### config.mk
export PLATFORM = ihp-sg13g2
export DESIGN_NAME = mem_access_master
export DESIGN_NICKNAME = d
export VERILOG_FILES = /design/src/rtl/mem_bus_pkg.sv /design/src/rtl/mem_port_arb.sv /design/src/rtl/mem_access_master.sv
export SDC_FILE = /design/constraint.sdc
export NUM_CORES = 1
export LEC_CHECK = 0
export BUFFER_PORTS_ARGS = -buffer_cell sg13g2_buf_2
export CAP_MARGIN = 20
export CORE_ASPECT_RATIO = 0.75
export CORE_MARGIN = 20
export CORE_UTILIZATION = 35
export DETAILED_ROUTE_END_ITERATION = 8
export PLACE_DENSITY = 0.65
export SETUP_SLACK_MARGIN = 0.05
export SYNTH_ARGS = -nofsm -noshare
export SYNTH_HDL_FRONTEND = slang
export SYNTH_HIERARCHICAL = 1
export SYNTH_SLANG_ARGS = --single-unit
### constraint.sdc
create_clock -name clock -period 1.9 [get_ports clock]
set_clock_uncertainty 0.15 [all_clocks]
set_input_delay 0.095 -clock clock [delete_from_list [all_inputs] [get_ports clock]]
set_output_delay 0.095 -clock clock [all_outputs]
set_load 0.05 [all_outputs]
### src/rtl/mem_bus_pkg.sv
// Shared definitions for the unified memory port initiator.
//   state_t      : sequencing FSM states (IDLE, ACCESS, RESP)
//   PORT_IF/D    : encoding of the served requester
//   ADDR_W_DEF / DATA_W_DEF : default bus widths
//   CNT_W        : width of the wait-state down-counter (READ_LATENCY 0..15)
package mem_bus_pkg;

    typedef enum logic [1:0] {
        IDLE   = 2'd0,
        ACCESS = 2'd1,
        RESP   = 2'd2
    } state_t;

    localparam logic PORT_IF = 1'b0;
    localparam logic PORT_D  = 1'b1;

    localparam int ADDR_W_DEF = 16;
    localparam int DATA_W_DEF = 16;
    localparam int CNT_W      = 4;

endpackage

### src/rtl/mem_port_arb.sv
// Two-input priority select between the data and fetch requesters.
//   if_req, d_req : request levels
//   mask_en       : when high, the port named by mask_port may not be granted
//   mask_port     : port excluded while mask_en is high
//   grant         : some port is granted
//   grant_port    : granted port (PORT_D has priority)
module mem_port_arb
    import mem_bus_pkg::*;
(
    input  logic if_req,
    input  logic d_req,
    input  logic mask_en,
    input  logic mask_port,
    output logic grant,
    output logic grant_port
);

    logic if_ok;
    logic d_ok;

    // Masking the just-served port in RESP is what makes contention alternate.
    assign d_ok       = d_req  && !(mask_en && (mask_port == PORT_D));
    assign if_ok      = if_req && !(mask_en && (mask_port == PORT_IF));
    assign grant      = d_ok || if_ok;
    assign grant_port = d_ok ? PORT_D : PORT_IF;

endmodule

### src/rtl/mem_access_master.sv
// Initiator for the single 16-bit von Neumann memory port. Arbitrates the
// instruction-fetch and data requesters, drives the memory interface with
// registered outputs and returns read data with a one-cycle valid pulse.
// READ_LATENCY adds wait states before memReadData is sampled.
// Ports:
//   clock, resetn                  : clock, synchronous active-low reset
//   ifReq/ifAddr -> ifValid/ifData : fetch requester
//   dReq/dWe/dAddr/dWdata -> dValid/dRdata : data requester (load/store)
//   busy                           : high while in ACCESS
//   memEnable/memWriteEnable/memAddress/memWriteData/memReadData : memory side
module mem_access_master
    import mem_bus_pkg::*;
#(
    parameter int ADDR_WIDTH   = ADDR_W_DEF,
    parameter int DATA_WIDTH   = DATA_W_DEF,
    parameter int READ_LATENCY = 0
) (
    input  logic                  clock,
    input  logic                  resetn,
    input  logic                  ifReq,
    input  logic [ADDR_WIDTH-1:0] ifAddr,
    output logic                  ifValid,
    output logic [DATA_WIDTH-1:0] ifData,
    input  logic                  dReq,
    input  logic                  dWe,
    input  logic [ADDR_WIDTH-1:0] dAddr,
    input  logic [DATA_WIDTH-1:0] dWdata,
    output logic                  dValid,
    output logic [DATA_WIDTH-1:0] dRdata,
    output logic                  busy,
    output logic                  memEnable,
    output logic                  memWriteEnable,
    output logic [ADDR_WIDTH-1:0] memAddress,
    output logic [DATA_WIDTH-1:0] memWriteData,
    input  logic [DATA_WIDTH-1:0] memReadData
);

    localparam logic [CNT_W-1:0] RL_INIT = CNT_W'(READ_LATENCY);

    state_t                state_q, state_d;
    logic [CNT_W-1:0]      cnt_q, cnt_d;
    logic                  served_q, served_d;
    logic                  en_q, en_d;
    logic                  we_q, we_d;
    logic [ADDR_WIDTH-1:0] addr_q, addr_d;
    logic [DATA_WIDTH-1:0] wdata_q, wdata_d;
    logic                  if_valid_q, if_valid_d;
    logic                  d_valid_q, d_valid_d;
    logic [DATA_WIDTH-1:0] if_data_q, if_data_d;
    logic [DATA_WIDTH-1:0] d_rdata_q, d_rdata_d;

    logic grant;
    logic grant_port;

    mem_port_arb u_arb (
        .if_req     (ifReq),
        .d_req      (dReq),
        .mask_en    (state_q == RESP),
        .mask_port  (served_q),
        .grant      (grant),
        .grant_port (grant_port)
    );

    always_ff @(posedge clock) begin
        if (!resetn) begin
            state_q    <= IDLE;
            cnt_q      <= '0;
            served_q   <= PORT_IF;
            en_q       <= 1'b0;
            we_q       <= 1'b0;
            addr_q     <= '0;
            wdata_q    <= '0;
            if_valid_q <= 1'b0;
            d_valid_q  <= 1'b0;
            if_data_q  <= '0;
            d_rdata_q  <= '0;
        end else begin
            state_q    <= state_d;
            cnt_q      <= cnt_d;
            served_q   <= served_d;
            en_q       <= en_d;
            we_q       <= we_d;
            addr_q     <= addr_d;
            wdata_q    <= wdata_d;
            if_valid_q <= if_valid_d;
            d_valid_q  <= d_valid_d;
            if_data_q  <= if_data_d;
            d_rdata_q  <= d_rdata_d;
        end
    end

    always_comb begin
        state_d    = state_q;
        cnt_d      = cnt_q;
        served_d   = served_q;
        en_d       = en_q;
        we_d       = we_q;
        addr_d     = addr_q;
        wdata_d    = wdata_q;
        if_valid_d = 1'b0;
        d_valid_d  = 1'b0;
        if_data_d  = if_data_q;
        d_rdata_d  = d_rdata_q;

        unique case (state_q)
            // IDLE and RESP share acceptance; in RESP the arbiter masks the
            // port that was just served.
            IDLE, RESP: begin
                if (grant) begin
                    state_d  = ACCESS;
                    cnt_d    = RL_INIT;
                    served_d = grant_port;
                    en_d     = 1'b1;
                    if (grant_port == PORT_D) begin
                        we_d    = dWe;
                        addr_d  = dAddr;
                        wdata_d = dWdata;
                    end else begin
                        we_d    = 1'b0;
                        addr_d  = ifAddr;
                        wdata_d = '0;
                    end
                end else begin
                    state_d = IDLE;
                    en_d    = 1'b0;
                    we_d    = 1'b0;
                end
            end
            ACCESS: begin
                if (cnt_q == '0) begin
                    state_d = RESP;
                    en_d    = 1'b0;
                    we_d    = 1'b0;
                    if (served_q == PORT_D) begin
                        d_valid_d = 1'b1;
                        if (!we_q) d_rdata_d = memReadData;
                    end else begin
                        if_valid_d = 1'b1;
                        if_data_d  = memReadData;
                    end
                end else begin
                    cnt_d = cnt_q - CNT_W'(1);
                end
            end
            default: state_d = IDLE;
        endcase
    end

    assign busy           = (state_q == ACCESS);
    assign memEnable      = en_q;
    assign memWriteEnable = we_q;
    assign memAddress     = addr_q;
    assign memWriteData   = wdata_q;
    assign ifValid        = if_valid_q;
    assign ifData         = if_data_q;
    assign dValid         = d_valid_q;
    assign dRdata         = d_rdata_q;

endmodule

### After elaboration in Yosys (flattened, before gate mapping)

Index checks and enable logic that the tools add are counted.

* flip-flop bits (word level): 75
* latch bits: 0
* memory bits (writable): 0
* ROM bits: 0
* input bits: 69
* output and inout bits: 69
* word-level logic and storage cells: 53
* memories kept: 0

* add/subtract/negate cells: 1
* $mul: 0
* divide/modulo/power cells: 0
* magnitude comparators: 0
* equal/unequal tests: 5
* shift operators: 0
* muxes and demuxes: 17
* bitwise operators: 2
* reduce and logical (&&, ||, !) cells: 17

Operator list (number)
* two-way mux 16 bit: 2
* AND reduction 3 bit: 3
* two-way mux 1 bit: 8
* two-way mux 4 bit: 2
* case mux 4 bit (2 select lines): 1
* logical AND 1 bit: 4
* zero test 4 bit: 1
* inequality test 2 bit, second input constant: 2
* case mux 1 bit (2 select lines): 2
* case mux 2 bit (2 select lines): 1
* AND reduction 2 bit: 2
* AND reduction 4 bit: 1
* subtractor 4 x 1 -> 4 bit, second input constant: 1
* == test 2 x 1 -> 1 bit, second input constant: 1
* == test 2 bit, second input constant: 1
* zero test 1 bit: 2
* zero test 2 bit: 1
* two-way mux 2 bit: 1
* inequality test 2 x 1 -> 1 bit, second input constant: 1
* inverter 1 bit: 2
* nonzero test 2 bit: 1
* OR reduction 2 bit: 1
* logical OR 1 bit: 1

### Depth between registers and ports, before layout

Gate-level depths: netlist of the first run.

* word-level depth: 8
* gate-level depth with buffers: 8
* gate-level depth less buffers: 6

### Hierarchy

Netlist of the first run, hierarchy kept.

Modules (own cells, without submodules)
* mem_access_master: instances 1, cells each 341, area an instance 6519.1 um2, seq. area each 3674.2 um2
* mem_port_arb: instances 1, cells each 5, area an instance 56.2 um2, seq. area each 0.0 um2

### Least setup slack after synthesis of the first run

OpenSTA, ideal clock, no wires.

* kind: flip-flop to flip-flop
* from: register served_q
* to: register wdata_q[10], in the netlist memWriteData[10]
* setup time: 0.126 ns
* arrival time: 1.084 ns
* required time: 1.624 ns
* path slack: 0.540 ns
* stages on the path, launching flop included: 8
* buffers on the path: 2
* period minus slack after synthesis: 1.360 ns
* cells stage by stage: dfrbpq_1 mux2_1 a22oi_1 nor2b_1 buf_1 buf_1 nand3_1 a21oi_1

* cells in the longest elaborated chain, start to end: 6
* elaborated cells on any way between the ends: 11
* those cells by class: mux (2); bitwise (1); reduce/logical (8)

Ends and longest elaborated chain
* from (decl): line mem_access_master.sv:42 `logic served_q, served_d;`
* from (signal assigned): line mem_access_master.sv:80 `served_q <= served_d;`
* inverter 1 bit (no line)
* logical AND 1 bit: line mem_port_arb.sv:23 `assign if_ok = if_req && !(mask_en && (mask_port == PORT_IF));`
* zero test 1 bit: line mem_port_arb.sv:23
* logical AND 1 bit: line mem_port_arb.sv:23
* logical OR 1 bit (*): line mem_port_arb.sv:24 `assign grant = d_ok || if_ok;`
* net grant: line mem_access_master.sv:52 `logic grant;`
* AND reduction 2 bit (no line) (*)
* to (signal assigned): line mem_access_master.sv:84 `wdata_q <= wdata_d;`
* to (decl): line mem_access_master.sv:46 `logic [DATA_WIDTH-1:0] wdata_q, wdata_d;`

Mark *: on every way through the listed nets, which the timed path passes. The rest lies on a longest branch.
A chain may end at the register's enable or synchronous reset.

### Worst setup path after layout of the first run

* from: register state_q[0]
* to: register addr_q[2], in the netlist memAddress[2]

* cells in the longest elaborated chain, start to end: 6
* elaborated cells on any way between the ends: 13
* those cells by class: eq/ne (1); mux (2); reduce/logical (10)

Ends and longest elaborated chain
* from (decl): line mem_access_master.sv:40 `state_t state_q, state_d;`
* from (signal assigned): line mem_access_master.sv:78 `state_q <= state_d;`
* == test 2 bit: line mem_access_master.sv:58 `.mask_en (state_q == RESP),`
* logical AND 1 bit: line mem_port_arb.sv:22 `assign d_ok = d_req && !(mask_en && (mask_port == PORT_D));`
* zero test 1 bit: line mem_port_arb.sv:22
* logical AND 1 bit: line mem_port_arb.sv:22
* two-way mux 1 bit: line mem_port_arb.sv:25 `assign grant_port = d_ok ? PORT_D : PORT_IF;`
* net grant_port: line mem_access_master.sv:53 `logic grant_port;`
* two-way mux 16 bit: line mem_access_master.sv:114 `if (grant_port == PORT_D) begin`
* to (signal assigned): line mem_access_master.sv:83 `addr_q <= addr_d;`
* to (decl): line mem_access_master.sv:45 `logic [ADDR_WIDTH-1:0] addr_q, addr_d;`

The timed path passes the listed nets, and every way through them passes these cells.

==> metrics.cfg, run 1 <==
[outcome]
status = complete, but fails checks
failed_checks = max-fanout violations

[timing]
max_slew_margin_pct = 89.23
grt_setup_unrepaired = false
worst_slew_pin_slew_ps = 270.0
hold_viol = 0
setup_violations = 0
fmax_ghz = 0.5838
layout_min_cycle_time_ps = 1713
fin_crit_sh_pct = 90.15
slew_viol_final = 0
setup_tns_ps = 0
drv_fanout = 1

[detailed_routing]
metal2_length_um = 9036
drtPass1Iterations = 4
metal3_length_um = 6415
wl_per_cell_um = 23.94
drc_errors = 0
wl_metal4_um = 180
routed_wirelength_um = 15630
ant_nets = 0
drt_iter0_drc = 136
via_per_inst = 4.908
num_vias = 3205

[global_route]
grt_pass1_wl_um = 24190
grt_usage_pct = 6.806
grt-ovfl-total = 0
grt_pass1_vias = 3468
grt_max_degree = 17
grt_antenna_before_repair = 0

[cts]
htreeDepth = 4
numCtsBuffers = 17
cts_setup_buffers = 0
cts.sinks = 75
clkLatencyLatePin_ps = 290
tritoncts = built
cts_buffer_depth = 2
root_buffer = buf_8
clk_pin_slew_ps = 30

[die]
fp.dieH_um = 158.7
die_w_um = 198.3
io_pins = 138
taps = 0
fp.dieArea_um2 = 31470
start_util_pct = 36.72
core_area_um2 = 17910
rows = 30

[worst_hold_path]
hp-start = ifReq
hp-class = in -> reg
worstHoldEndpoint = state_q[0]
whs_path_depth = 6

[critical_path]
r2r_start = state_q[0]
r2r_slack_ps = 190
crit_arrival_ps = 1730
startpoint_type = register
critPathMaxFanout = 8
regToRegEndpoint = memAddress[2]
cp.required_ps = 1920
end_kind = register
reg2regPathDepth = 7
path_class = reg -> reg

[job]
timing.max_cap.violations = 0

[synth]
postSynthCellCount = 346
syn_area_um2 = 6575
yosysWarnings = 4
synth_cell_types = 32
synth.most_common_cell = dfrbpq_1
synth_top_area_cell = dfrbpq_1
synth_top_area_share_pct = 55.88
synth_seq_area_share_pct = 55.88
ys_seq_elements = 75
yosys_most_used_dff = dfrbpq_1
synth_commonest_cells = dfrbpq_1 (75), and2_1 (50), mux2_1 (43)
avgSynthCellArea_um2 = 19.00
synthTopCellsByArea = dfrbpq_1 (56%), mux2_1 (12%), and2_1 (6.9%)

[finish]
synthToLayoutAreaGrowth_pct = 54.77
fillCellCount = 935
drive_above_1_share_pct = 26.34
nets = 719
n_antenna_cell = 0

[power_and_ir_drop]
p_total_mw = 4.681
power_density_nw_per_um2 = 460.0
ir_drop_uv = 7704
leakage_nw = 569.9

[place]
routabilityCongestion = 0.5496
port_buffers = 137
dp_hpwl_um = 11860

-- critical path, cell delays in order (launching register included) --
cell and delay (ps):
dfrbpq_1 260, nor2b_1 100, a21oi_2 230, buf_1 170, mux2_1 180, dlygate4sd3_1 390, nor2_1 70, nor3_1 50
-- final cells by class --
| cell class | instances | area (um2) | share of cell area (%) |
|---|---|---|---|
| Sequential cell | 75 | 3674 | 36.10 |
| Timing Repair Buffer | 237 | 2576 | 25.32 |
| Multi-Input combinational cell | 236 | 2549 | 25.05 |
| Clock buffer | 17 | 749.3 | 7.363 |
| Tie cell | 75 | 544.3 | 5.349 |
| Inverter | 8 | 56.25 | 0.5527 |
| Clock inverter | 5 | 27.22 | 0.2674 |
-- layer usage --
metal | vias to the layer above | part of all wire, % | track usage (%)
Metal2 | 1419 | 58 | 17.99
Metal1 | 1760 | - | -
Metal4 | 0 | 1.2 | 0.09771
Metal3 | 26 | 41 | 10.01
Metal5 | - | 0 | 0
-- repair_timing --
action | in CTS | in global routing
gates resized for setup | 0 | 1
endpoints found under the hold margin | 66 | 0
hold buffers | 66 | 0
setup endpoints to repair | 0 | 7
-- cell usage in the layout (no fill, tap or decap), drive strengths merged --
cell | netlist | final
a21o | 1 | 1
a21oi | 22 | 22
a221oi | 1 | 1
a22oi | 2 | 2
and2 | 50 | 50
and4 | 1 | 1
buf | 26 | 188
dfrbpq | 75 | 75
dlygate4sd3 | 0 | 66
inv | 8 | 13
mux2 | 49 | 49
nand2 | 20 | 20
nand2b | 2 | 2
nand3 | 17 | 17
nand3b | 1 | 1
nand4 | 2 | 2
nor2 | 38 | 38
nor2b | 4 | 4
nor3 | 19 | 19
nor4 | 2 | 2
o21ai | 2 | 2
or2 | 1 | 1
or4 | 2 | 2
tiehi | 1 | 75
-- where the power goes --
| group | total, mW | switching (mW) | internal [mW] |
|---|---|---|---|
| Clock | 1.79 | 0.521 | 1.27 |
| Sequential | 2.29 | 0.0341 | 2.25 |
| Combinational | 0.606 | 0.338 | 0.267 |
| Total | 4.68 | 0.894 | 3.79 |
-- cells by family (layout without fill, tap and decap cells) --
kind of cell / after synthesis / count (layout) / synth area share, %
and+or+nand+nor: 159 / 159 / 20.94
DFF: 75 / 75 / 55.88
muxes: 49 / 49 / 13.69
buffers and inverters: 34 / 267 / 5.326
AOI/OAI and AO/OA: 28 / 28 / 4.055
other: 1 / 75 / 0.1104
-- state kept, by name (all words and copies together), names as in the netlist --
name / cells
served_q: 1
dValid: 1
memEnable: 1
dRdata: 16
state_q: 2
cnt_q: 4
memWriteEnable: 1
ifData: 16
memWriteData: 16
ifValid: 1
memAddress: 16
-- worst max path at each step --
stage	startpoint	end	slack, ps	depth (start not counted)
after floorplan	served_q	memWriteData[10]	540	7
after global placement	state_q[0]	memWriteData[7]	400	6
after detailed placement	served_q	memAddress[15]	320	7
after CTS	state_q[0]	memAddress[2]	70	7
after global routing	state_q[0]	memAddress[2]	70	7
final	state_q[0]	memAddress[2]	190	7
-- stage by stage --
step           utilization, %  cells  hold WS [ps]  area [um2]  setup slack (ps)
3_3_place_gp            46.44    565         131.4        8317             402.8
5_1_grt                 56.83    653         92.45       10180             69.56
6_report                56.83    653         79.09       10180             187.1
2_1_floorplan               -    420         63.44        7112             539.9
4_1_cts                 56.80    653         63.04       10170             72.04
3_5_place_dp            46.44    565         133.1        8317             317.4
No activity file was read; power rests on OpenSTA's default activity.
==> inputs of run 2 (changes only) <==
--- a/config.mk
+++ b/config.mk
@@ -10,3 +10,2 @@
 export CORE_ASPECT_RATIO = 0.75
-export CORE_MARGIN = 20
 export CORE_UTILIZATION = 35
==> constraint.sdc (replaced) <==
create_clock -name clock -period 1.9 [get_ports clock]
set_clock_uncertainty 0.15 [all_clocks]
set_input_delay 0 -clock clock [delete_from_list [all_inputs] [get_ports clock]]
set_output_delay 0 -clock clock [all_outputs]
set_load 0.05 [all_outputs]
==> metrics.cfg, run 2 (same netlist as run 1, synthesis figures left out) <==
[outcome]
status = complete, but fails checks
failed_checks = max-fanout violations

[global_route]
grt-ovfl-total = 0  ; unchanged
grt_pass1_vias = 3427  ; -1.2%
grt_antenna_before_repair = 0  ; unchanged
grt_max_degree = 17  ; unchanged
grt_pass1_wl_um = 23410  ; -3.2%
grt_usage_pct = 6.935  ; +0.13 points

[cts]
cts.sinks = 75  ; unchanged
numCtsBuffers = 17  ; unchanged
cts_buffer_depth = 2  ; unchanged
clk_pin_slew_ps = 30  ; about the same
tritoncts = built
root_buffer = buf_8
clkLatencyLatePin_ps = 290  ; about the same
htreeDepth = 4  ; unchanged

[timing]
fmax_ghz = 0.5999  ; +2.8%
fin_crit_sh_pct = 87.73  ; -2.4 points
drv_fanout = 1  ; unchanged
setup_violations = 0  ; unchanged
slew_viol_final = 0  ; unchanged
grt_setup_unrepaired = false
max_slew_margin_pct = 90.41  ; +1.2 points
hold_viol = 0  ; unchanged
layout_min_cycle_time_ps = 1667  ; -45.98 ps
worst_slew_pin_slew_ps = 240.5  ; -29.45 ps
setup_tns_ps = 0  ; unchanged

[die]
core_area_um2 = 18510  ; +3.3%
fp.dieH_um = 153.7  ; -3.2%
fp.dieArea_um2 = 29710  ; -5.6%
taps = 0  ; unchanged
die_w_um = 193.3  ; -2.5%
io_pins = 138  ; unchanged
rows = 31  ; +3.3%
start_util_pct = 35.53  ; -1.2 points

[detailed_routing]
metal2_length_um = 9077  ; +0.45%
metal3_length_um = 6077  ; -5.3%
ant_nets = 0  ; unchanged
drtPass1Iterations = 4  ; unchanged
routed_wirelength_um = 15240  ; -2.5%
drt_iter0_drc = 91  ; -33%
wl_per_cell_um = 23.19  ; -3.1%
num_vias = 3171  ; -1.1%
drc_errors = 0  ; unchanged
wl_metal4_um = 82  ; -54%
via_per_inst = 4.826  ; -1.7%

[critical_path]
critPathMaxFanout = 8  ; unchanged
end_kind = register
startpoint_type = register
crit_arrival_ps = 1680  ; -50 ps
r2r_slack_ps = 230  ; +50 ps
r2r_start = state_q[0]
path_class = reg -> reg
slowest_stage = dlygate4sd3_1
regToRegEndpoint = memAddress[14]
critical_path_buf_inv_count = 2  ; unchanged
cp.required_ps = 1920  ; about the same
critPathMaxStageDelay_ps = 380  ; about the same
cp_top_family = buffers and inverters
reg2regPathDepth = 7  ; unchanged
crit_chain = nor2b_1 > a21oi_2 > buf_2 > mux2_1 > dlygate4sd3_1 > nor2_1 > nor3_1

[finish]
fillCellCount = 1009  ; +7.9%
final_cell_mix = buf_2 (141), dfrbpq_1 (75), tiehi (75)
synthToLayoutAreaGrowth_pct = 55.33
seq_area_um2 = 3674  ; unchanged
mostFrequentLayoutCell = buf_2
drive_above_1_share_pct = 26.03  ; -0.31 points
design_area_um2 = 10210  ; +0.36%
nets = 723  ; +0.56%
multi_input_area_um2 = 2549  ; unchanged
n_antenna_cell = 0  ; unchanged

[worst_hold_path]
whs_path_depth = 6  ; unchanged
worstHoldEndpoint = served_q
hp-start = dReq
hp-class = in -> reg

[place]
placed_cell_area_um2 = 8334  ; +0.20%
dp_hpwl_um = 11450  ; -3.5%
routabilityCongestion = 0.5558  ; +1.1%
port_buffers = 137  ; unchanged

[power_and_ir_drop]
leakage_nw = 599.0  ; +5.1%
power_density_nw_per_um2 = 459.4  ; -0.14%
ir_drop_uv = 6662  ; -14%

[job]
timing.max_cap.violations = 0  ; unchanged

==> run 2: how the worst max path moves through the flow <==
stage	startpoint	to	slack [ps]	cells after the start
floorplan	served_q	memWriteData[10]	540	7
finish	state_q[0]	memAddress[14]	230	7
CTS	state_q[0]	memAddress[14]	60	7
global placement	served_q	memWriteData[12]	420	7
detailed placement	served_q	memWriteData[11]	340	7
global route	state_q[0]	memAddress[10]	110	7
==> run 2: area by class of cell <==
class | count | share of cell area [%]
tie | 75 | 5.330
multi-input combinational | 236 | 24.96
sequential | 75 | 35.97
clock buffer | 17 | 7.337
timing repair buffer | 241 | 25.58
clock inverter | 5 | 0.2665
inverter | 8 | 0.5507
==> run 2: worst register-to-register path: stages, from the launching register on <==
cell and delay (ps):
dfrbpq_1 270, nor2b_1 100, a21oi_2 140, buf_2 190, mux2_1 180, dlygate4sd3_1 380
nor2_1 80, nor3_1 50
==> run 2: per-layer routing <==
metal,track usage [%],share of wire (%)
Metal2,18.30,60
Metal3,10.23,40
Metal4,0,0.54
Metal5,0,0
==> run 2: repair_timing <==
action,in CTS,in global routing
endpoints found under the hold margin,74,0
setup buffers,0,0
hold buffers,67,0
setup endpoints to repair,0,15
resized for setup,0,3
==> run 2: power by group <==
part           internal, mW  switching [mW]
clock                  1.26           0.525
combinational         0.277           0.336
sequential             2.25          0.0342
total                  3.80           0.896
==> run 2: per-stage QoR <==
stage	power [mW]	util (%)	hold slack [ps]	cells	setup slack (ps)
2_1_floorplan	2.655	-	-31.56	420	539.9
3_3_place_gp	2.814	45.03	37.57	568	417.3
3_5_place_dp	2.823	45.03	41.05	568	342.1
4_1_cts	4.740	55.14	0.08898	657	63.24
5_1_grt	4.852	55.19	34.83	657	106.4
6_report	4.692	55.19	13.45	657	233.1
==> inputs of run 3 (changes only) <==
- SYNTH_HIERARCHICAL: 1 -> not set
==> metrics.cfg, run 3 <==
[finish]
final_cell_mix = buf_2 (142), dfrbpq_1 (75), tiehi (75)
mostFrequentLayoutCell = buf_2
nets = 771  ; +6.6%
drive_above_1_share_pct = 26.38  ; +0.36 points
n_antenna_cell = 0  ; unchanged
synthToLayoutAreaGrowth_pct = 55.16

[die]
start_util_pct = 36.21  ; +0.68 points
core_area_um2 = 18790  ; +1.5%
fp.dieArea_um2 = 30520  ; +2.7%
io_pins = 138  ; unchanged
rows = 31  ; unchanged
fp.dieH_um = 155.7  ; +1.3%
die_w_um = 196.0  ; +1.4%
taps = 0  ; unchanged

[critical_path]
reg2regPathDepth = 7  ; unchanged
crit_arrival_ps = 1860  ; +180 ps
r2r_slack_ps = 150  ; -80 ps
path_class = in -> reg
path_depth = 9  ; +2
critical_path_buf_inv_count = 6  ; +4
cpMostUsedCell = buf_1
cp.required_ps = 1920  ; about the same
end_kind = register
crit_chain = dlygate4sd3_1 > buf_2 > buf_1 > buf_1 > buf_1 > a21o_1 > nand4_1 > dlygate4sd3_1 > and3_1
critPathMaxFanout = 8  ; unchanged
regToRegEndpoint = memAddress[13]
startpoint = dReq
r2r_start = state_q[0]
cp-endpoint = memAddress[13]
critPathMaxStageDelay_ps = 430  ; +50 ps
slowest_stage = dlygate4sd3_1
startpoint_type = primary input
cp_top_family = buffers and inverters

[power_and_ir_drop]
leakage_nw = 598.5  ; about the same
power_density_nw_per_um2 = 447.0  ; -2.7%
p_total_mw = 4.718  ; +0.55%
ir_drop_uv = 8193  ; +23%

[synth]
synth_commonest_cells = dfrbpq_1 (75), a21o_1 (49), nand3_1 (35)
yosys_most_used_dff = dfrbpq_1
syn_area_um2 = 6802  ; +3.4%
synthTopCellsByArea = dfrbpq_1 (54%), a21o_1 (9.1%), nand3_1 (4.7%)
ys_seq_elements = 75  ; unchanged
postSynthCellCount = 385  ; +11%
synth_seq_area_share_pct = 54.01  ; -1.9 points
yosysWarnings = 1  ; -3
synth_top_area_share_pct = 54.01  ; -1.9 points
synth.most_common_cell = dfrbpq_1
avgSynthCellArea_um2 = 17.67  ; -7.0%
synth_cell_types = 29  ; -9.4%
synth_top_area_cell = dfrbpq_1

[detailed_routing]
top_layer_used = Metal4
via_per_inst = 5.201  ; +7.8%
drc_errors = 0  ; unchanged
metal3_length_um = 7075  ; +16%
drt_iter0_drc = 239  ; +160%
routed_wirelength_um = 17050  ; +12%
metal2_length_um = 9299  ; +2.4%
drtPass1Iterations = 4  ; unchanged
wl_metal4_um = 675  ; +720%
wl_per_cell_um = 24.18  ; +4.3%
num_vias = 3667  ; +16%
ant_nets = 0  ; unchanged

[timing]
drv_fanout = 1  ; unchanged
whs_ps = 121.3  ; +107.9 ps
fin_crit_sh_pct = 96.37  ; +8.6 points
setup_ws_ps = 69.05  ; -164.1 ps
hold_viol = 0  ; unchanged
setup_violations = 0  ; unchanged
fmax_ghz = 0.5462  ; -9.0%
grt_setup_unrepaired = true
layout_min_cycle_time_ps = 1831  ; +164.1 ps
max_slew_margin_pct = 85.31  ; -5.1 points
worst_slew_pin_slew_ps = 368.2  ; +127.7 ps
slew_viol_final = 0  ; unchanged

[global_route]
grt_pass1_wl_um = 25750  ; +10%
grt_antenna_before_repair = 0  ; unchanged
grt-ovfl-total = 0  ; unchanged
grt_usage_pct = 7.500  ; +0.57 points
grt_pass1_vias = 3904  ; +14%
grt_max_degree = 17  ; unchanged

[job]
timing.max_cap.violations = 0  ; unchanged

[cts]
clk_pin_slew_ps = 30  ; about the same
cts_buffer_depth = 2  ; unchanged
clkLatencyLatePin_ps = 290  ; about the same
htreeDepth = 4  ; unchanged
root_buffer = buf_8
tritoncts = built
cts.sinks = 75  ; unchanged
numCtsBuffers = 17  ; unchanged

[place]
dp_slack_ps = 445.4  ; +103.3 ps
routabilityCongestion = 0.5699  ; +2.5%
dp_hpwl_um = 12400  ; +8.3%
port_buffers = 137  ; unchanged

[outcome]
status = complete, but fails checks
failed_checks = max-fanout violations

[worst_hold_path]
hp-class = in -> reg
hp-start = memReadData[1]

-- run 3: cell count changes after synthesis, sizes merged, moves of 17 or more --
| cell | before | now |
|---|---|---|
| and3 | 0 | 18 |
| nand3 | 17 | 35 |
| nor3 | 19 | 0 |
| nand2b | 2 | 20 |
| nor2 | 38 | 7 |
| o21ai | 2 | 19 |
| and2 | 50 | 19 |
| mux2 | 49 | 0 |
| a21o | 1 | 49 |
-- run 3: area by class of cell --
cell class	count	area [um2]
Fill cell	1007	8232
Multi-Input combinational cell	254	2651
Timing Repair Buffer	260	2805
Clock buffer	17	749.3
Sequential cell	75	3674
Clock inverter	5	27.22
Tie cell	75	544.3
Inverter	19	103.4
-- run 3: stage by stage --
step	util (%)	TNS, ps	area [um2]	instances
floorplan	-	0	7339	459
detailed placement	45.48	0	8544	605
global route	56.18	-6.221	10550	705
global placement	45.48	0	8544	605
CTS	55.87	0	10500	699
finish	56.18	0	10550	705
-- run 3: kinds of logic (layout without fill, tap and decap cells) --
kind of cell | Yosys count | after routing | share of synthesized area [%]
buf+inv | 55 | 301 | 6.962
simple gates | 164 | 164 | 23.26
xor+xnor | 1 | 1 | 0.2134
other cells | 1 | 75 | 0.1067
flops | 75 | 75 | 54.01
compound gates | 89 | 89 | 15.44
-- run 3: tightest hold or removal path, cell delays in order --
cell           delay (ps)
dlygate4sd3_1         360
buf_2                  90
nand2_2                40
a21oi_2                50
-- run 3: how the worst min path moves through the flow --
stage,end,slack [ps],cells after the start
after floorplan,ifData[0],-50,2
after global placement,ifData[4],30,3
after detailed placement,ifData[6],30,3
after CTS,ifData[3],100,4
after global routing,ifData[1],90,4
final,ifData[1],120,4
-- run 3: routing by layer --
metal	vias to the layer above	track usage [%]
Metal1	1938	-
Metal2	1652	18.99
Metal3	77	11.50
Metal4	0	0.5081
Metal5	-	0
-- run 3: report_power, final --
| part | switching, mW | internal, mW |
|---|---|---|
| clock | 0.518 | 1.27 |
| sequential | 0.0337 | 2.26 |
| combinational | 0.352 | 0.292 |
| total | 0.904 | 3.81 |
-- run 3: repair_timing --
item,4_1_cts,5_1_grt
hold endpoints to repair,68,0
hold buffers,72,0
endpoints found under the setup margin,0,12
gates resized for setup,0,2
setup buffers,0,6
